<file path="config.mk">
export PLATFORM = ihp-sg13g2
export DESIGN_NAME = mmio_slot_bridge
export DESIGN_NICKNAME = d
export VERILOG_FILES = /design/src/rtl/mmio_slot_bridge.sv
export SDC_FILE = /design/constraint.sdc
export NUM_CORES = 1
export LEC_CHECK = 0
export BUFFER_PORTS_ARGS = -buffer_cell sg13g2_buf_4
export CORE_ASPECT_RATIO = 0.5
export CORE_MARGIN = 20
export CORE_UTILIZATION = 49
export DETAILED_ROUTE_END_ITERATION = 10
export PLACE_DENSITY_LB_ADDON = 0.2
export SLEW_MARGIN = 30
export SYNTH_ARGS = -nofsm -noshare
export SYNTH_HDL_FRONTEND = slang
export SYNTH_SLANG_ARGS = --single-unit
</file>
<file path="constraint.sdc">
create_clock -name clk -period 4.5 [get_ports clk]
set_clock_uncertainty 0.1 [all_clocks]
set_input_delay 0.45 -clock clk [delete_from_list [all_inputs] [get_ports clk]]
set_output_delay 0.45 -clock clk [all_outputs]
set_load 0.01 [all_outputs]
</file>
<file path="src/rtl/mmio_slot_bridge.sv">
// Single-outstanding bridge from a CPU valid/ready register port to the shared MMIO slot bus.
// Optional watchdog on slot accesses is enabled by defining MMIO_TIMEOUT_EN.
module mmio_slot_bridge #(
    parameter int NUM_SLOTS      = 4,
    parameter int TIMEOUT_CYCLES = 16
) (
    input  logic                    clk,
    input  logic                    arst,
    input  logic                    req_valid,
    output logic                    req_ready,
    input  logic                    req_write,
    input  logic [7:0]              req_addr,
    input  logic [31:0]             req_wdata,
    output logic                    resp_valid,
    input  logic                    resp_ready,
    output logic [31:0]             resp_rdata,
    output logic [1:0]              resp_err,
    output logic [NUM_SLOTS-1:0]    slot_cs,
    output logic                    slot_read,
    output logic                    slot_write,
    output logic [3:0]              slot_addr,
    output logic [31:0]             slot_wdata,
    input  logic [NUM_SLOTS*32-1:0] slot_rd_data,
    input  logic [NUM_SLOTS-1:0]    slot_slave_error,
    input  logic [NUM_SLOTS-1:0]    slot_decode_error,
    input  logic [NUM_SLOTS-1:0]    slot_wr_done,
    input  logic [NUM_SLOTS-1:0]    slot_rd_done
);

    typedef enum logic [1:0] {IDLE, ACCESS, RESP} state_t;

    localparam logic [1:0] ERR_OK      = 2'b00;
    localparam logic [1:0] ERR_SLAVE   = 2'b01;
    localparam logic [1:0] ERR_DECODE  = 2'b10;
    localparam logic [1:0] ERR_TIMEOUT = 2'b11;

    state_t               state, next_state;
    logic                 is_write;
    logic [NUM_SLOTS-1:0] req_onehot;
    logic                 req_hit;
    logic                 sel_dec, sel_slv, sel_done;
    logic [31:0]          sel_rdata;
    logic                 timeout_hit;
    logic                 access_end;
    logic [1:0]           access_err;

    always_comb begin
        req_onehot = '0;
        for (int i = 0; i < NUM_SLOTS; i++)
            req_onehot[i] = (req_addr[7:4] == 4'(i));
    end

    assign req_hit = |req_onehot;

    // slot_cs is zero outside ACCESS, so these selected-slot views are quiet elsewhere.
    assign sel_dec  = |(slot_cs & slot_decode_error);
    assign sel_slv  = |(slot_cs & slot_slave_error);
    assign sel_done = is_write ? |(slot_cs & slot_wr_done) : |(slot_cs & slot_rd_done);

    always_comb begin
        sel_rdata = '0;
        for (int i = 0; i < NUM_SLOTS; i++)
            if (slot_cs[i]) sel_rdata = sel_rdata | slot_rd_data[32*i +: 32];
    end

`ifdef MMIO_TIMEOUT_EN
    localparam int CW = $clog2(TIMEOUT_CYCLES) + 1;
    logic [CW-1:0] tmo_cnt;

    always_ff @(posedge clk or posedge arst) begin
        if (arst)                 tmo_cnt <= '0;
        else if (state == IDLE)   tmo_cnt <= '0;
        else if (state == ACCESS) tmo_cnt <= tmo_cnt + 1'b1;
    end

    assign timeout_hit = (state == ACCESS) && (tmo_cnt == CW'(TIMEOUT_CYCLES - 1));
`else
    assign timeout_hit = (TIMEOUT_CYCLES < 0);  // never true: ACCESS has no deadline
`endif

    // NOTE: every always_comb output gets a default first so no path infers a latch.
    always_comb begin
        access_end = 1'b0;
        access_err = ERR_OK;
        if (sel_dec) begin
            access_end = 1'b1;
            access_err = ERR_DECODE;
        end else if (sel_slv) begin
            access_end = 1'b1;
            access_err = ERR_SLAVE;
        end else if (sel_done) begin
            access_end = 1'b1;
        end else if (timeout_hit) begin
            access_end = 1'b1;
            access_err = ERR_TIMEOUT;
        end
    end

    always_comb begin
        next_state = state;
        case (state)
            IDLE:    if (req_valid) next_state = req_hit ? ACCESS : RESP;
            ACCESS:  if (access_end) next_state = RESP;
            RESP:    if (resp_ready) next_state = IDLE;
            default: next_state = IDLE;
        endcase
    end

    always_ff @(posedge clk or posedge arst) begin
        if (arst) state <= IDLE;
        else      state <= next_state;
    end

    assign req_ready  = (state == IDLE);
    assign resp_valid = (state == RESP);

    always_ff @(posedge clk or posedge arst) begin
        if (arst) begin
            is_write   <= 1'b0;
            slot_cs    <= '0;
            slot_read  <= 1'b0;
            slot_write <= 1'b0;
            slot_addr  <= '0;
            slot_wdata <= '0;
            resp_rdata <= '0;
            resp_err   <= ERR_OK;
        end else if (state == IDLE && req_valid) begin
            is_write   <= req_write;
            slot_addr  <= req_addr[3:0];
            slot_wdata <= req_wdata;
            slot_cs    <= req_onehot;
            slot_read  <= req_hit && !req_write;
            slot_write <= req_hit && req_write;
            resp_rdata <= '0;
            resp_err   <= req_hit ? ERR_OK : ERR_DECODE;
        end else if (state == ACCESS && access_end) begin
            slot_cs    <= '0;
            slot_read  <= 1'b0;
            slot_write <= 1'b0;
            resp_err   <= access_err;
            resp_rdata <= (access_err == ERR_OK && !is_write) ? sel_rdata : '0;
        end
    end

endmodule
</file>
== Yosys cells after proc, flatten, opt, wreduce, memory -nomap -nowiden ==
Cells that the tools add are included.

* Eq/ne operators: 8
* Mux-type cells: 26
* Bitwise operators: 7
* Reduce and logical (&&, ||, !) cells: 17

{| class="wikitable"
|+ Operators by type and width
! cell !! count
|-
| two-way mux 32 bit || 7
|-
| OR 32 bit || 3
|-
| OR reduction 4 bit || 5
|-
| bitwise AND 4 bit || 4
|-
| two-way mux 2 bit || 8
|-
| == test 4 x 2 -> 1 bit (second input constant) || 2
|-
| two-way mux 1 bit || 8
|-
| two-way mux 4 bit || 2
|-
| case mux 2 bit (3 select lines) || 1
|-
| logical AND 1 bit || 5
|-
| == test 4 x 1 -> 1 bit (second input constant) || 1
|-
| logical NOT 2 bit || 2
|-
| logical NOT 4 bit || 1
|-
| inequality test 2 bit (second input constant) || 2
|-
| AND reduction 3 bit || 1
|-
| == test 2 x 1 -> 1 bit (second input constant) || 1
|-
| == test 2 bit (second input constant) || 1
|-
| logical NOT 1 bit || 2
|-
| inequality test 2 x 1 -> 1 bit (second input constant) || 1
|-
| nonzero test 2 bit || 1
|}

* Flip-flop bits (word level): 79
* Output and inout bits: 78
* Logic and storage cells: 67

== Depth between registers and ports, before layout ==
Gate-level depths: netlist (run 1).

* Word-level depth: 10
* Gate-level depth with buffers: 8

== Worst setup path after synthesis (run 1) ==
OpenSTA, ideal clock, no wires.

* Path type: input-to-reg
* Start point: input slot_slave_error[1]
* End point: register slot_cs[0]
* Data arrival time: 1.301 ns
* Path slack: 2.982 ns
* Cell stages on the path: 7
* Buffers on the path: 2
* Cells stage by stage: a22oi_1 > nand4_1 > a221oi_1 > a21o_1 > buf_8 > buf_8 > a21o_1

* Longest elaborated chain between the ends: 6

{| class="wikitable"
|+ Ends and longest elaborated chain
! what !! RTL line !! RTL
|-
| from (decl) || 24 || <nowiki>input logic [NUM_SLOTS-1:0] slot_slave_error,</nowiki>
|-
| bitwise AND 4 bit || 57 || <nowiki>assign sel_slv = |(slot_cs & slot_slave_error);</nowiki>
|-
| OR reduction 4 bit || 57 ||
|-
| two-way mux 1 bit || 88 || <nowiki>end else if (sel_slv) begin</nowiki>
|-
| two-way mux 1 bit || 85 || <nowiki>if (sel_dec) begin</nowiki>
|-
| logical AND 1 bit || 136 || <nowiki>end else if (state == ACCESS && access_end) begin</nowiki>
|-
| nonzero test 2 bit (no line) || -- ||
|-
| to (signal assigned) || 131 || <nowiki>slot_cs <= req_onehot;</nowiki>
|-
| to (decl) || 18 || <nowiki>output logic [NUM_SLOTS-1:0] slot_cs,</nowiki>
|}

No other way between the ends.
A chain may end at the register's enable or synchronous reset.

== Worst setup path after layout (run 1) ==
* Start point: register slot_cs[0]
* End point: register resp_rdata[1]

* Longest elaborated chain between the ends: 10
* Elaborated cells between the ends (all ways): 28

{| class="wikitable"
|+ Ends and longest elaborated chain
! what !! RTL line !! RTL
|-
| two-way mux 32 bit || 63 || <nowiki>if (slot_cs[i]) sel_rdata = sel_rdata | slot_rd_data[32*i +: 32];</nowiki>
|-
| OR 32 bit || 63 ||
|-
| two-way mux 32 bit || 63 ||
|-
| OR 32 bit || 63 ||
|-
| two-way mux 32 bit || 63 ||
|-
| OR 32 bit || 63 ||
|-
| two-way mux 32 bit || 63 ||
|-
| two-way mux 32 bit || 141 || <nowiki>resp_rdata <= (access_err == ERR_OK && !is_write) ? sel_rdata : '0;</nowiki>
|-
| two-way mux 32 bit || 136 ||
|-
| two-way mux 32 bit || 127 || <nowiki>end else if (state == IDLE && req_valid) begin</nowiki>
|-
| to (signal assigned) || 141 ||
|-
| to (decl) || 16 || <nowiki>output logic [31:0] resp_rdata,</nowiki>
|}

Parallel ways exist; a longest one is shown, timed or not. The select of a mux whose other input is x is not followed.

==> out/results.md, run 1 <==
| Result | This run |
| --- | --- |
| Result of the run | finished, violations left |
| Failing checks | fanout limit |
| Post-layout nets | 859 |
| Tap cell count | 0 |
| Top fanout value on the critical path | 8 |
| Share of the clock period used by the worst path | 0.509 |
| Row count | 21 |
| Instance count of the mapped netlist | 367 |
| First-iteration detailed-routing DRC count | 279 |
| Summed instance area of the synthesized netlist | 7130 µm² |
| Launching point of the worst reg2reg path | slot_cs[0] |
| Startpoint kind of the worst setup timing path | flop |
| CTS Hold Buffers Added | 0 |
| Remaining DRCs | 0 |
| Warnings, synthesis | 1 |
| Number of antenna violations at the first check in global routing | 0 |
| Setup Viol. Count Final | 0 |
| Startpoint of the most critical hold path | resp_rdata[12] |
| Type of the worst min-delay path | flop to flop |
| Max-cap viol count | 0 |
| Unique cell type count in the Yosys netlist | 20 |
| Max-slew violation count | 0 |
| Via density per instance | 6.17 |
| Number of max-fanout violations in the final report | 1 |
| Maximum frequency from static timing analysis | 437 MHz |
| Via total after detailed routing | 4127 |
| Total gr overflow | 0 |
| Crit path arrival time | 2360 ps |
| Routed wire length | 23.3 mm |
| Overall Power | 3060 µW |
| Yosys reg bits | 79 |
| Total I/O pin count | 267 |
| Post-CTS Setup Repair Bufs | 0 |
| Number of gates resized after cts | 0 |
| Clock root buffer | sg13g2_buf_8 |
| Unrepaired setup endpoints after global routing | false |
| Slew of the pin with the lowest slew margin | 301 ps |
| Mean post-synth cell area | 19.4 µm² |
| Capture point of the critical path | resp_rdata[1] |
| Total GRT Usage | 0.118 |
| Class of the most critical setup path | flop to flop |
| Leakage | 0.246 µW |
| Relative area change from synthesis to final layout | 65.0% |
| Number of endpoints with negative hold slack in the final report | 0 |
| Setup WS pre-CTS | 2160 ps |
| Number of input and output port buffers inserted | 266 |
| Final estimated routing congestion in global placement | 0.608 |
| Total die area | 26400 µm² |
| Global-route wire length before repair | 34.6 mm |
| Count of cells along the worst register-to-register path | 10 |
| Clk Latency, worst-skew pair | 300 ps |
| Core area | 13500 µm² |
| Hold_ws | 211 ps |
| Number of global-route vias before repair | 4390 |
| Count of antenna diodes in the layout | 0 |
| Antenna Violating Nets Remaining | 0 |
| Effective utilization at floorplan | 0.527 |
| Accumulated negative setup slack | 0 ps |
| Number of buffers added by the clock tree synthesis step | 17 |
| Die W | 211 µm |
| Detailed-router iteration count before antenna repair | 4 |
| Post-synthesis sequential area ratio | 0.543 |
| Final critical-path setup slack | 2210 ps |
| Max Root-Sink Buffers | 2 |
| CP Launch Point | slot_cs[0] |
| Power per unit of standard cell area | 260 nW/µm² |
| Share of cells above drive strength 1 | 0.423 |
| Estimated wirelength of the detail-placed design | 19.0 mm |
| Highest-count cells in the layout ignoring fill and taps | sg13g2_buf_4 (266), sg13g2_dfrbpq_1 (79), sg13g2_a22oi_1 (73), sg13g2_buf_1 (50), sg13g2_mux2_1 (38) |
| Element type at the critical path end | flop |
| Routed length per placed instance | 34.8 µm |
| Clock transition at the registers of the reported paths | 30 ps |
| Max IR drop VDD | 2.39 mV |
| Max-slew headroom at the worst pin | 0.880 |
| Most frequent standard cell in the layout excluding fill and tap cells | sg13g2_buf_4 |
| Required time of the worst setup path | 4570 ps |
| Chip Height | 125 µm |
| Slack of the worst reg-to-reg path | 2210 ps |
| Post-Synthesis Net Count | 556 |
| Clock sink total | 79 |
| Min cycle time layout | 2290 ps |
| CTS H-Tree Depth | 4 |
| Clock tree from TritonCTS | built |
| Pin count of the biggest net entering global routing | 17 |
| Endpoint of the worst register-to-register path | resp_rdata[1] |
==> cell type report <==
cell class	count	area [µm²]
Timing Repair Buffer	316	4220
Sequential cell	79	3870
Multi-Input combinational cell	251	2890
Fill cell	435	1760
Clock buffer	17	749
Inverter	5	27.2
Clock inverter	1	5.44
==> worst min-delay path by stage <==
stage                           to  slack [ps]  cells after the start
CTS                    resp_err[0]         210                      2
detailed placement  resp_rdata[22]         200                      1
floorplan               slot_write         200                      2
global route           resp_err[0]         190                      2
global placement        slot_write         190                      2
finish              resp_rdata[12]         210                      1
==> worst max-delay path: stages (launching register included) <==
cell and delay (ps):
sg13g2_dfrbpq_1 220, sg13g2_buf_1 160, sg13g2_a22oi_1 150, sg13g2_nand4_1 200
sg13g2_a221oi_1 260, sg13g2_a21o_1 240, sg13g2_buf_1 180, sg13g2_buf_1 190
sg13g2_buf_1 190, sg13g2_buf_1 150, sg13g2_a21o_1 130
==> layer usage <==
metal	vias up	global-route usage	routed length, µm
Metal2	1928	0.321	13100
Metal5	-	0	0
Metal3	158	0.166	9110
Metal4	0	0.00512	1120
Metal1	2041	-	-
==> where the power goes <==
part           internal, µW  switching (µW)  total, µW
clock                   532             228        760
sequential             1240            92.8       1340
combinational           522             438        960
total                  2300             758       3060
==> registers in the layout, summed over array words and instances, names as in the netlist <==
name and cells:
resp_err 2, slot_addr 4, state 2, slot_wdata 32
slot_cs 4, is_write 1, resp_rdata 32, slot_write 1
slot_read 1
==> synth_stat cells <==
master           count  area (µm²)
sg13g2_dfrbpq_1     79        3870
sg13g2_a22oi_1      73         792
sg13g2_mux2_1       38         689
sg13g2_a21o_1       37         470
sg13g2_nor3_1       35         318
sg13g2_and2_1       34         308
sg13g2_buf_1        24         174
sg13g2_nand2_1       8        58.1
sg13g2_o21ai_1       8        72.6
sg13g2_buf_8         6         142
sg13g2_inv_1         5        27.2
sg13g2_a21oi_1       3        27.2
sg13g2_nand2b_1      3        27.2
sg13g2_nand3_1       3        27.2
sg13g2_nor2_1        3        21.8
sg13g2_and3_1        2        25.4
sg13g2_buf_4         2        29.0
sg13g2_or3_1         2        25.4
sg13g2_a221oi_1      1        14.5
sg13g2_nand4_1       1        10.9
==> logic make-up (layout without fill, tap and decap cells) <==
group           Yosys count  after routing  synth area share
simple gates             91             91             0.115
buf+inv                  37            339            0.0522
compound gates          122            122             0.193
flops                    79             79             0.543
mux                      38             38            0.0967
==> metrics by stage <==
step                      cell area [µm²]  instances   util
final                               11800        669  0.870
after CTS                           11800        669  0.870
after detailed placement            11000        651  0.814
after floorplan                      7130        367      -
after global placement              11000        651  0.814
after global routing                11800        669  0.870
(Power assumes the default switching activity.)
==> inputs of run 2 (changes only) <==
Settings changed: CORE_UTILIZATION 49 to 45.
Clock period 4.5 ns to 2.2 ns, I/O delays scaled along.
==> out/results.md, run 2 (same netlist as run 1, synthesis figures left out) <==
| Result | This run |
| --- | --- |
| Max Root-Sink Buffers | 2 |
| Highest-count cells in the layout ignoring fill and taps | sg13g2_buf_4 (267), sg13g2_dfrbpq_1 (79), sg13g2_a22oi_1 (73), sg13g2_buf_1 (56), sg13g2_mux2_1 (38) |
| Total gr overflow | 0 |
| First-iteration detailed-routing DRC count | 192 |
| Startpoint kind of the worst setup timing path | flop |
| Unrepaired setup endpoints after global routing | false |
| Clock transition at the registers of the reported paths | 30 ps |
| Relative area change from synthesis to final layout | 69.0% |
| Overall Power | 6350 µW |
| Chip Height | 129 µm |
| Routed wire length | 25.0 mm |
| Remaining DRCs | 0 |
| Slew of the pin with the lowest slew margin | 409 ps |
| Slowest cell delay on critical path | 290 ps |
| Type of the worst min-delay path | input port to flop |
| Total routed wire length on the Metal2 layer | 14.4 mm |
| Via density per instance | 6.02 |
| Count of cells along the worst hold path | 2 |
| Routed length per placed instance | 36.2 µm |
| Via total after detailed routing | 4151 |
| Max IR drop VDD | 8.77 mV |
| Crit path arrival time | 2040 ps |
| Row count | 22 |
| Bufs and invs on worst path | 3 |
| Max-slew violation count | 0 |
| Top delay family on crit path | compound AO/OA/AOI/OAI gates |
| Clock tree from TritonCTS | built |
| Most Frequent Cell on Critical Path | sg13g2_buf_1 |
| Final estimated routing congestion in global placement | 0.624 |
| Number of global-route vias before repair | 4396 |
| Number of standard cells in the final layout excluding fillers | 690 |
| Accumulated negative setup slack | 0 ps |
| Metal4 WL post-DR | 681 µm |
| CTS H-Tree Depth | 4 |
| Wire length on Metal3 | 9.94 mm |
| Count of antenna diodes in the layout | 0 |
| Failing checks | fanout limit |
| Element type at the critical path end | flop |
| Class of the most critical setup path | flop to flop |
| Leakage | 0.312 µW |
| Pin count of the biggest net entering global routing | 17 |
| Die W | 218 µm |
| Hold_ws | 18.9 ps |
| Antenna Violating Nets Remaining | 0 |
| Detailed-router iteration count before antenna repair | 4 |
| Required time of the worst setup path | 2270 ps |
| Setup WS pre-CTS | 308 ps |
| Count of cell instances traversed by the critical path | 8 |
| Maximum frequency from static timing analysis | 508 MHz |
| Top fanout value on the critical path | 8 |
| Post-layout nets | 880 |
| Result of the run | finished, violations left |
| Clock sink total | 79 |
| Estimated wirelength of the detail-placed design | 20.2 mm |
| Clk Latency, worst-skew pair | 290 ps |
| Number of antenna violations at the first check in global routing | 0 |
| Share of the clock period used by the worst path | 0.895 |
| Max-slew headroom at the worst pin | 0.837 |
| Largest registers | resp_rdata: 32 flops, slot_wdata: 32 flops |
| Total die area | 28100 µm² |
| Number of placed cells counting well taps | 657 |
| Min cycle time layout | 1970 ps |
| Total I/O pin count | 267 |
| Clock root buffer | sg13g2_buf_8 |
| Most frequent standard cell in the layout excluding fill and tap cells | sg13g2_buf_4 |
| Effective utilization at floorplan | 0.483 |
| Number of input and output port buffers inserted | 266 |
| Setup Viol. Count Final | 0 |
| Ordered list of cells on the worst path | buf_1 -> a22oi_1 -> nand3_1 -> a221oi_1 -> a21o_1 -> buf_1 -> buf_1 -> a21o_1 |
| Max stage delay cell, worst path | sg13g2_a221oi_1 |
| Power per unit of standard cell area | 527 nW/µm² |
| Number of gates resized after cts | 0 |
| Final critical-path setup slack | 231 ps |
| Max-cap viol count | 0 |
| Count of cells along the worst register-to-register path | 8 |
| Total GRT Usage | 0.118 |
| Core area | 14800 µm² |
| Tap cell count | 0 |
| Number of max-fanout violations in the final report | 1 |
| Number of endpoints with negative hold slack in the final report | 0 |
| Number of buffers added by the clock tree synthesis step | 17 |
| Global-route wire length before repair | 35.8 mm |
| Share of cells above drive strength 1 | 0.412 |
==> run 2: cell types whose count changed in the layout (fill, tap and decap cells not counted) <==
cell	delta
sg13g2_buf_1	+6
sg13g2_dlygate4sd3_1	+14
sg13g2_buf_4	+1
==> run 2: routing by layer <==
metal,share of wire,track usage
Metal5,0.00028,0
Metal4,0.027,0.000989
Metal3,0.40,0.168
Metal2,0.57,0.324
==> run 2: worst paths after layout <==
| path | slack [ps] | start | endpoint |
|---|---|---|---|
| setup / recovery | 230 | slot_cs[1] | resp_rdata[25] |
| hold / removal | 20 | req_wdata[1] | slot_wdata[1] |
| setup reg to reg | 230 | slot_cs[1] | resp_rdata[25] |
| hold reg to reg | 210 | resp_rdata[27] | resp_rdata[27] |
| max in group asynchronous | 1200 | arst | resp_rdata[31] |
| min in group asynchronous | 310 | arst | resp_rdata[28] |
==> run 2: worst register-to-register path, delay by kind of cell (launching register included) <==
family	cells	stage delay, ps
DFF	1	230
AOI/OAI and AO/OA	4	810
buffers and inverters	3	550
and+or+nand+nor	1	150
==> run 2: repair_timing <==
action                     in CTS  in global routing
setup endpoints to repair       0                  4
setup buffers                   0                  1
hold buffers                    8                  6
hold endpoints to repair        7                  6
==> run 2: layout make-up <==
cell class / count / area [µm²]
multi-input combinational: 251 / 2890
sequential: 79 / 3870
timing repair buffer: 337 / 4510
inverter: 5 / 27.2
clock buffer: 17 / 749
clock inverter: 1 / 5.44
fill: 525 / 2720
==> run 2: where the power goes <==
group / switching, µW / internal (µW)
Clock: 463 / 1090
Combinational: 963 / 1110
Sequential: 190 / 2540
==> run 2: through the flow <==
| step | instance area (µm²) | utilization |
|---|---|---|
| after floorplan | 7130 | - |
| after detailed placement | 11100 | 0.749 |
| after global routing | 12100 | 0.816 |
| final | 12100 | 0.816 |
| after CTS | 11900 | 0.808 |
| after global placement | 11100 | 0.749 |
==> inputs of run 3 (changes only) <==
Settings changed: GPL_TIMING_DRIVEN from default to 0, PLACE_DENSITY from default to 0.82, PLACE_DENSITY_LB_ADDON 0.2 to default.
==> out/results.md, run 3 (same netlist as run 1, synthesis figures left out) <==
| Result | This run |
| --- | --- |
| Result of the run | finished, violations left |
| Failing checks | fanout limit |
| Post-layout nets | 887 |
| Row count | 22 |
| Standard cell area after detailed placement | 11300 µm² |
| Leakage | 0.305 µW |
| Clk Latency, worst-skew pair | 290 ps |
| Total I/O pin count | 267 |
| Accumulated negative setup slack | 0 ps |
| Metal4 WL post-DR | 1.10 mm |
| Number of buffers added by the clock tree synthesis step | 17 |
| Endpoint of the worst register-to-register path | slot_cs[0] |
| Power per unit of standard cell area | 539 nW/µm² |
| Filler cell count in the final layout | 538 |
| Pin count of the biggest net entering global routing | 17 |
| Slew of the pin with the lowest slew margin | 258 ps |
| Via density per instance | 6.07 |
| Crit path arrival time | 2120 ps |
| Core area | 14800 µm² |
| Count of cells along the worst hold path | 3 |
| Required time of the worst setup path | 2270 ps |
| Max stage delay cell, worst path | sg13g2_dfrbpq_1 |
| Max-cap viol count | 0 |
| Number of standard cells in the final layout excluding fillers | 697 |
| Hold_ws | 12.1 ps |
| Class of the most critical setup path | flop to flop |
| Launching point of the worst reg2reg path | slot_cs[3] |
| Number of global-route vias before repair | 4465 |
| Unrepaired setup endpoints after global routing | false |
| Routed wire length | 25.6 mm |
| Number of max-fanout violations in the final report | 1 |
| Startpoint kind of the worst setup timing path | flop |
| Type of the worst min-delay path | input port to flop |
| Tap cell count | 0 |
| Antenna Violating Nets Remaining | 0 |
| Top fanout value on the critical path | 8 |
| Count of cells along the worst register-to-register path | 11 |
| Die W | 218 µm |
| Number of antenna violations at the first check in global routing | 0 |
| Effective utilization at floorplan | 0.483 |
| CTS H-Tree Depth | 4 |
| Slack of the worst reg-to-reg path | 140 ps |
| CP Launch Point | slot_cs[3] |
| Slowest cell delay on critical path | 190 ps |
| Total area of multi-input combinational cells | 2890 µm² |
| Startpoint of the most critical hold path | req_addr[5] |
| Clock tree from TritonCTS | built |
| Max-slew headroom at the worst pin | 0.897 |
| Max Root-Sink Buffers | 2 |
| Number of input and output port buffers inserted | 266 |
| Clock sink total | 79 |
| Share of cells above drive strength 1 | 0.419 |
| Wire length on Metal3 | 10.6 mm |
| Overall Power | 6530 µW |
| First-iteration detailed-routing DRC count | 195 |
| Ordered list of cells on the worst path | buf_8 -> buf_1 -> a22oi_1 -> nand4_1 -> a221oi_1 -> a21o_1 -> buf_8 -> buf_2 -> buf_8 -> buf_1 -> a21o_1 |
| Number of endpoints with negative hold slack in the final report | 0 |
| Min cycle time layout | 2060 ps |
| Highest-count cells in the layout ignoring fill and taps | sg13g2_buf_4 (268), sg13g2_dfrbpq_1 (79), sg13g2_a22oi_1 (73), sg13g2_buf_1 (67), sg13g2_mux2_1 (38) |
| Most frequent standard cell in the layout excluding fill and tap cells | sg13g2_buf_4 |
| Clock root buffer | sg13g2_buf_8 |
| Count of antenna diodes in the layout | 0 |
| Total die area | 28100 µm² |
| Clock transition at the registers of the reported paths | 30 ps |
| Maximum frequency from static timing analysis | 486 MHz |
| Share of the clock period used by the worst path | 0.935 |
| Max-slew violation count | 0 |
| Final Instance Area | 12100 µm² |
| Routed length per placed instance | 36.8 µm |
| Max IR drop VDD | 10.4 mV |
| Estimated wirelength of the detail-placed design | 21.9 mm |
| Final estimated routing congestion in global placement | 0.593 |
| Total GRT Usage | 0.119 |
| Chip Height | 129 µm |
| Setup Viol. Count Final | 0 |
| Detailed-router iteration count before antenna repair | 4 |
| Number of placed cells counting well taps | 676 |
| Largest registers | resp_rdata: 32 flops, slot_wdata: 32 flops |
| Sequential cell area | 3870 µm² |
| Via total after detailed routing | 4231 |
| Relative area change from synthesis to final layout | 69.7% |
| Total gr overflow | 0 |
| Remaining DRCs | 0 |
| Most Frequent Cell on Critical Path | sg13g2_buf_8 |
| Element type at the critical path end | flop |
| Global-route wire length before repair | 36.6 mm |
| Total routed wire length on the Metal2 layer | 13.9 mm |
| Worst hold path endpoint | slot_cs[3] |
## run 3: what timing repair did
item                       CTS  global route
setup endpoints to repair   24            24
gates resized for setup      0             1
hold buffers                 1             1
hold endpoints to repair     1             1
setup buffers                1             0
## run 3: cell type report
type	count	area share
Buffer	32	0.0285
Clock buffer	17	0.0619
Clock inverter	1	0.000450
Inverter	5	0.00225
Multi-Input combinational cell	251	0.239
Sequential cell	79	0.320
Timing Repair Buffer	312	0.348
## run 3: worst max-delay path by stage
stage / endpoint / slack (ps) / cells after the start
6_report: slot_cs[0] / 140 / 11
5_1_grt: slot_cs[0] / 10 / 11
4_1_cts: slot_cs[0] / 60 / 11
3_5_place_dp: slot_cs[0] / -5 / 11
3_3_place_gp: resp_rdata[6] / -290 / 2
2_1_floorplan: is_write / 300 / 1
## run 3: metal layers
layer,part of all wire,global-route usage,up-vias
Metal5,0,0,-
Metal4,0.043,0.00428,0
Metal3,0.41,0.178,125
Metal2,0.54,0.312,2004
Metal1,-,-,2102
## run 3: through the flow
stage,util,worst slack (ps)
final,0.819,144
after global routing,0.819,10.3
after CTS,0.818,57.1
after detailed placement,0.765,-4.82
after global placement,0.744,-288
after floorplan,-,301
## run 3: worst max-delay path, delay by kind of cell (launching register included)
family | cells | cell delay [ps]
AO/OA/AOI/OAI | 4 | 680
buffers and inverters | 6 | 780
flip-flops | 1 | 190
AND/OR/NAND/NOR | 1 | 180
## run 3: power by group
part	total, µW	switching, µW	internal [µW]
clock	1550	461	1090
combinational	2260	1050	1200
sequential	2720	174	2540
total	6530	1690	4840
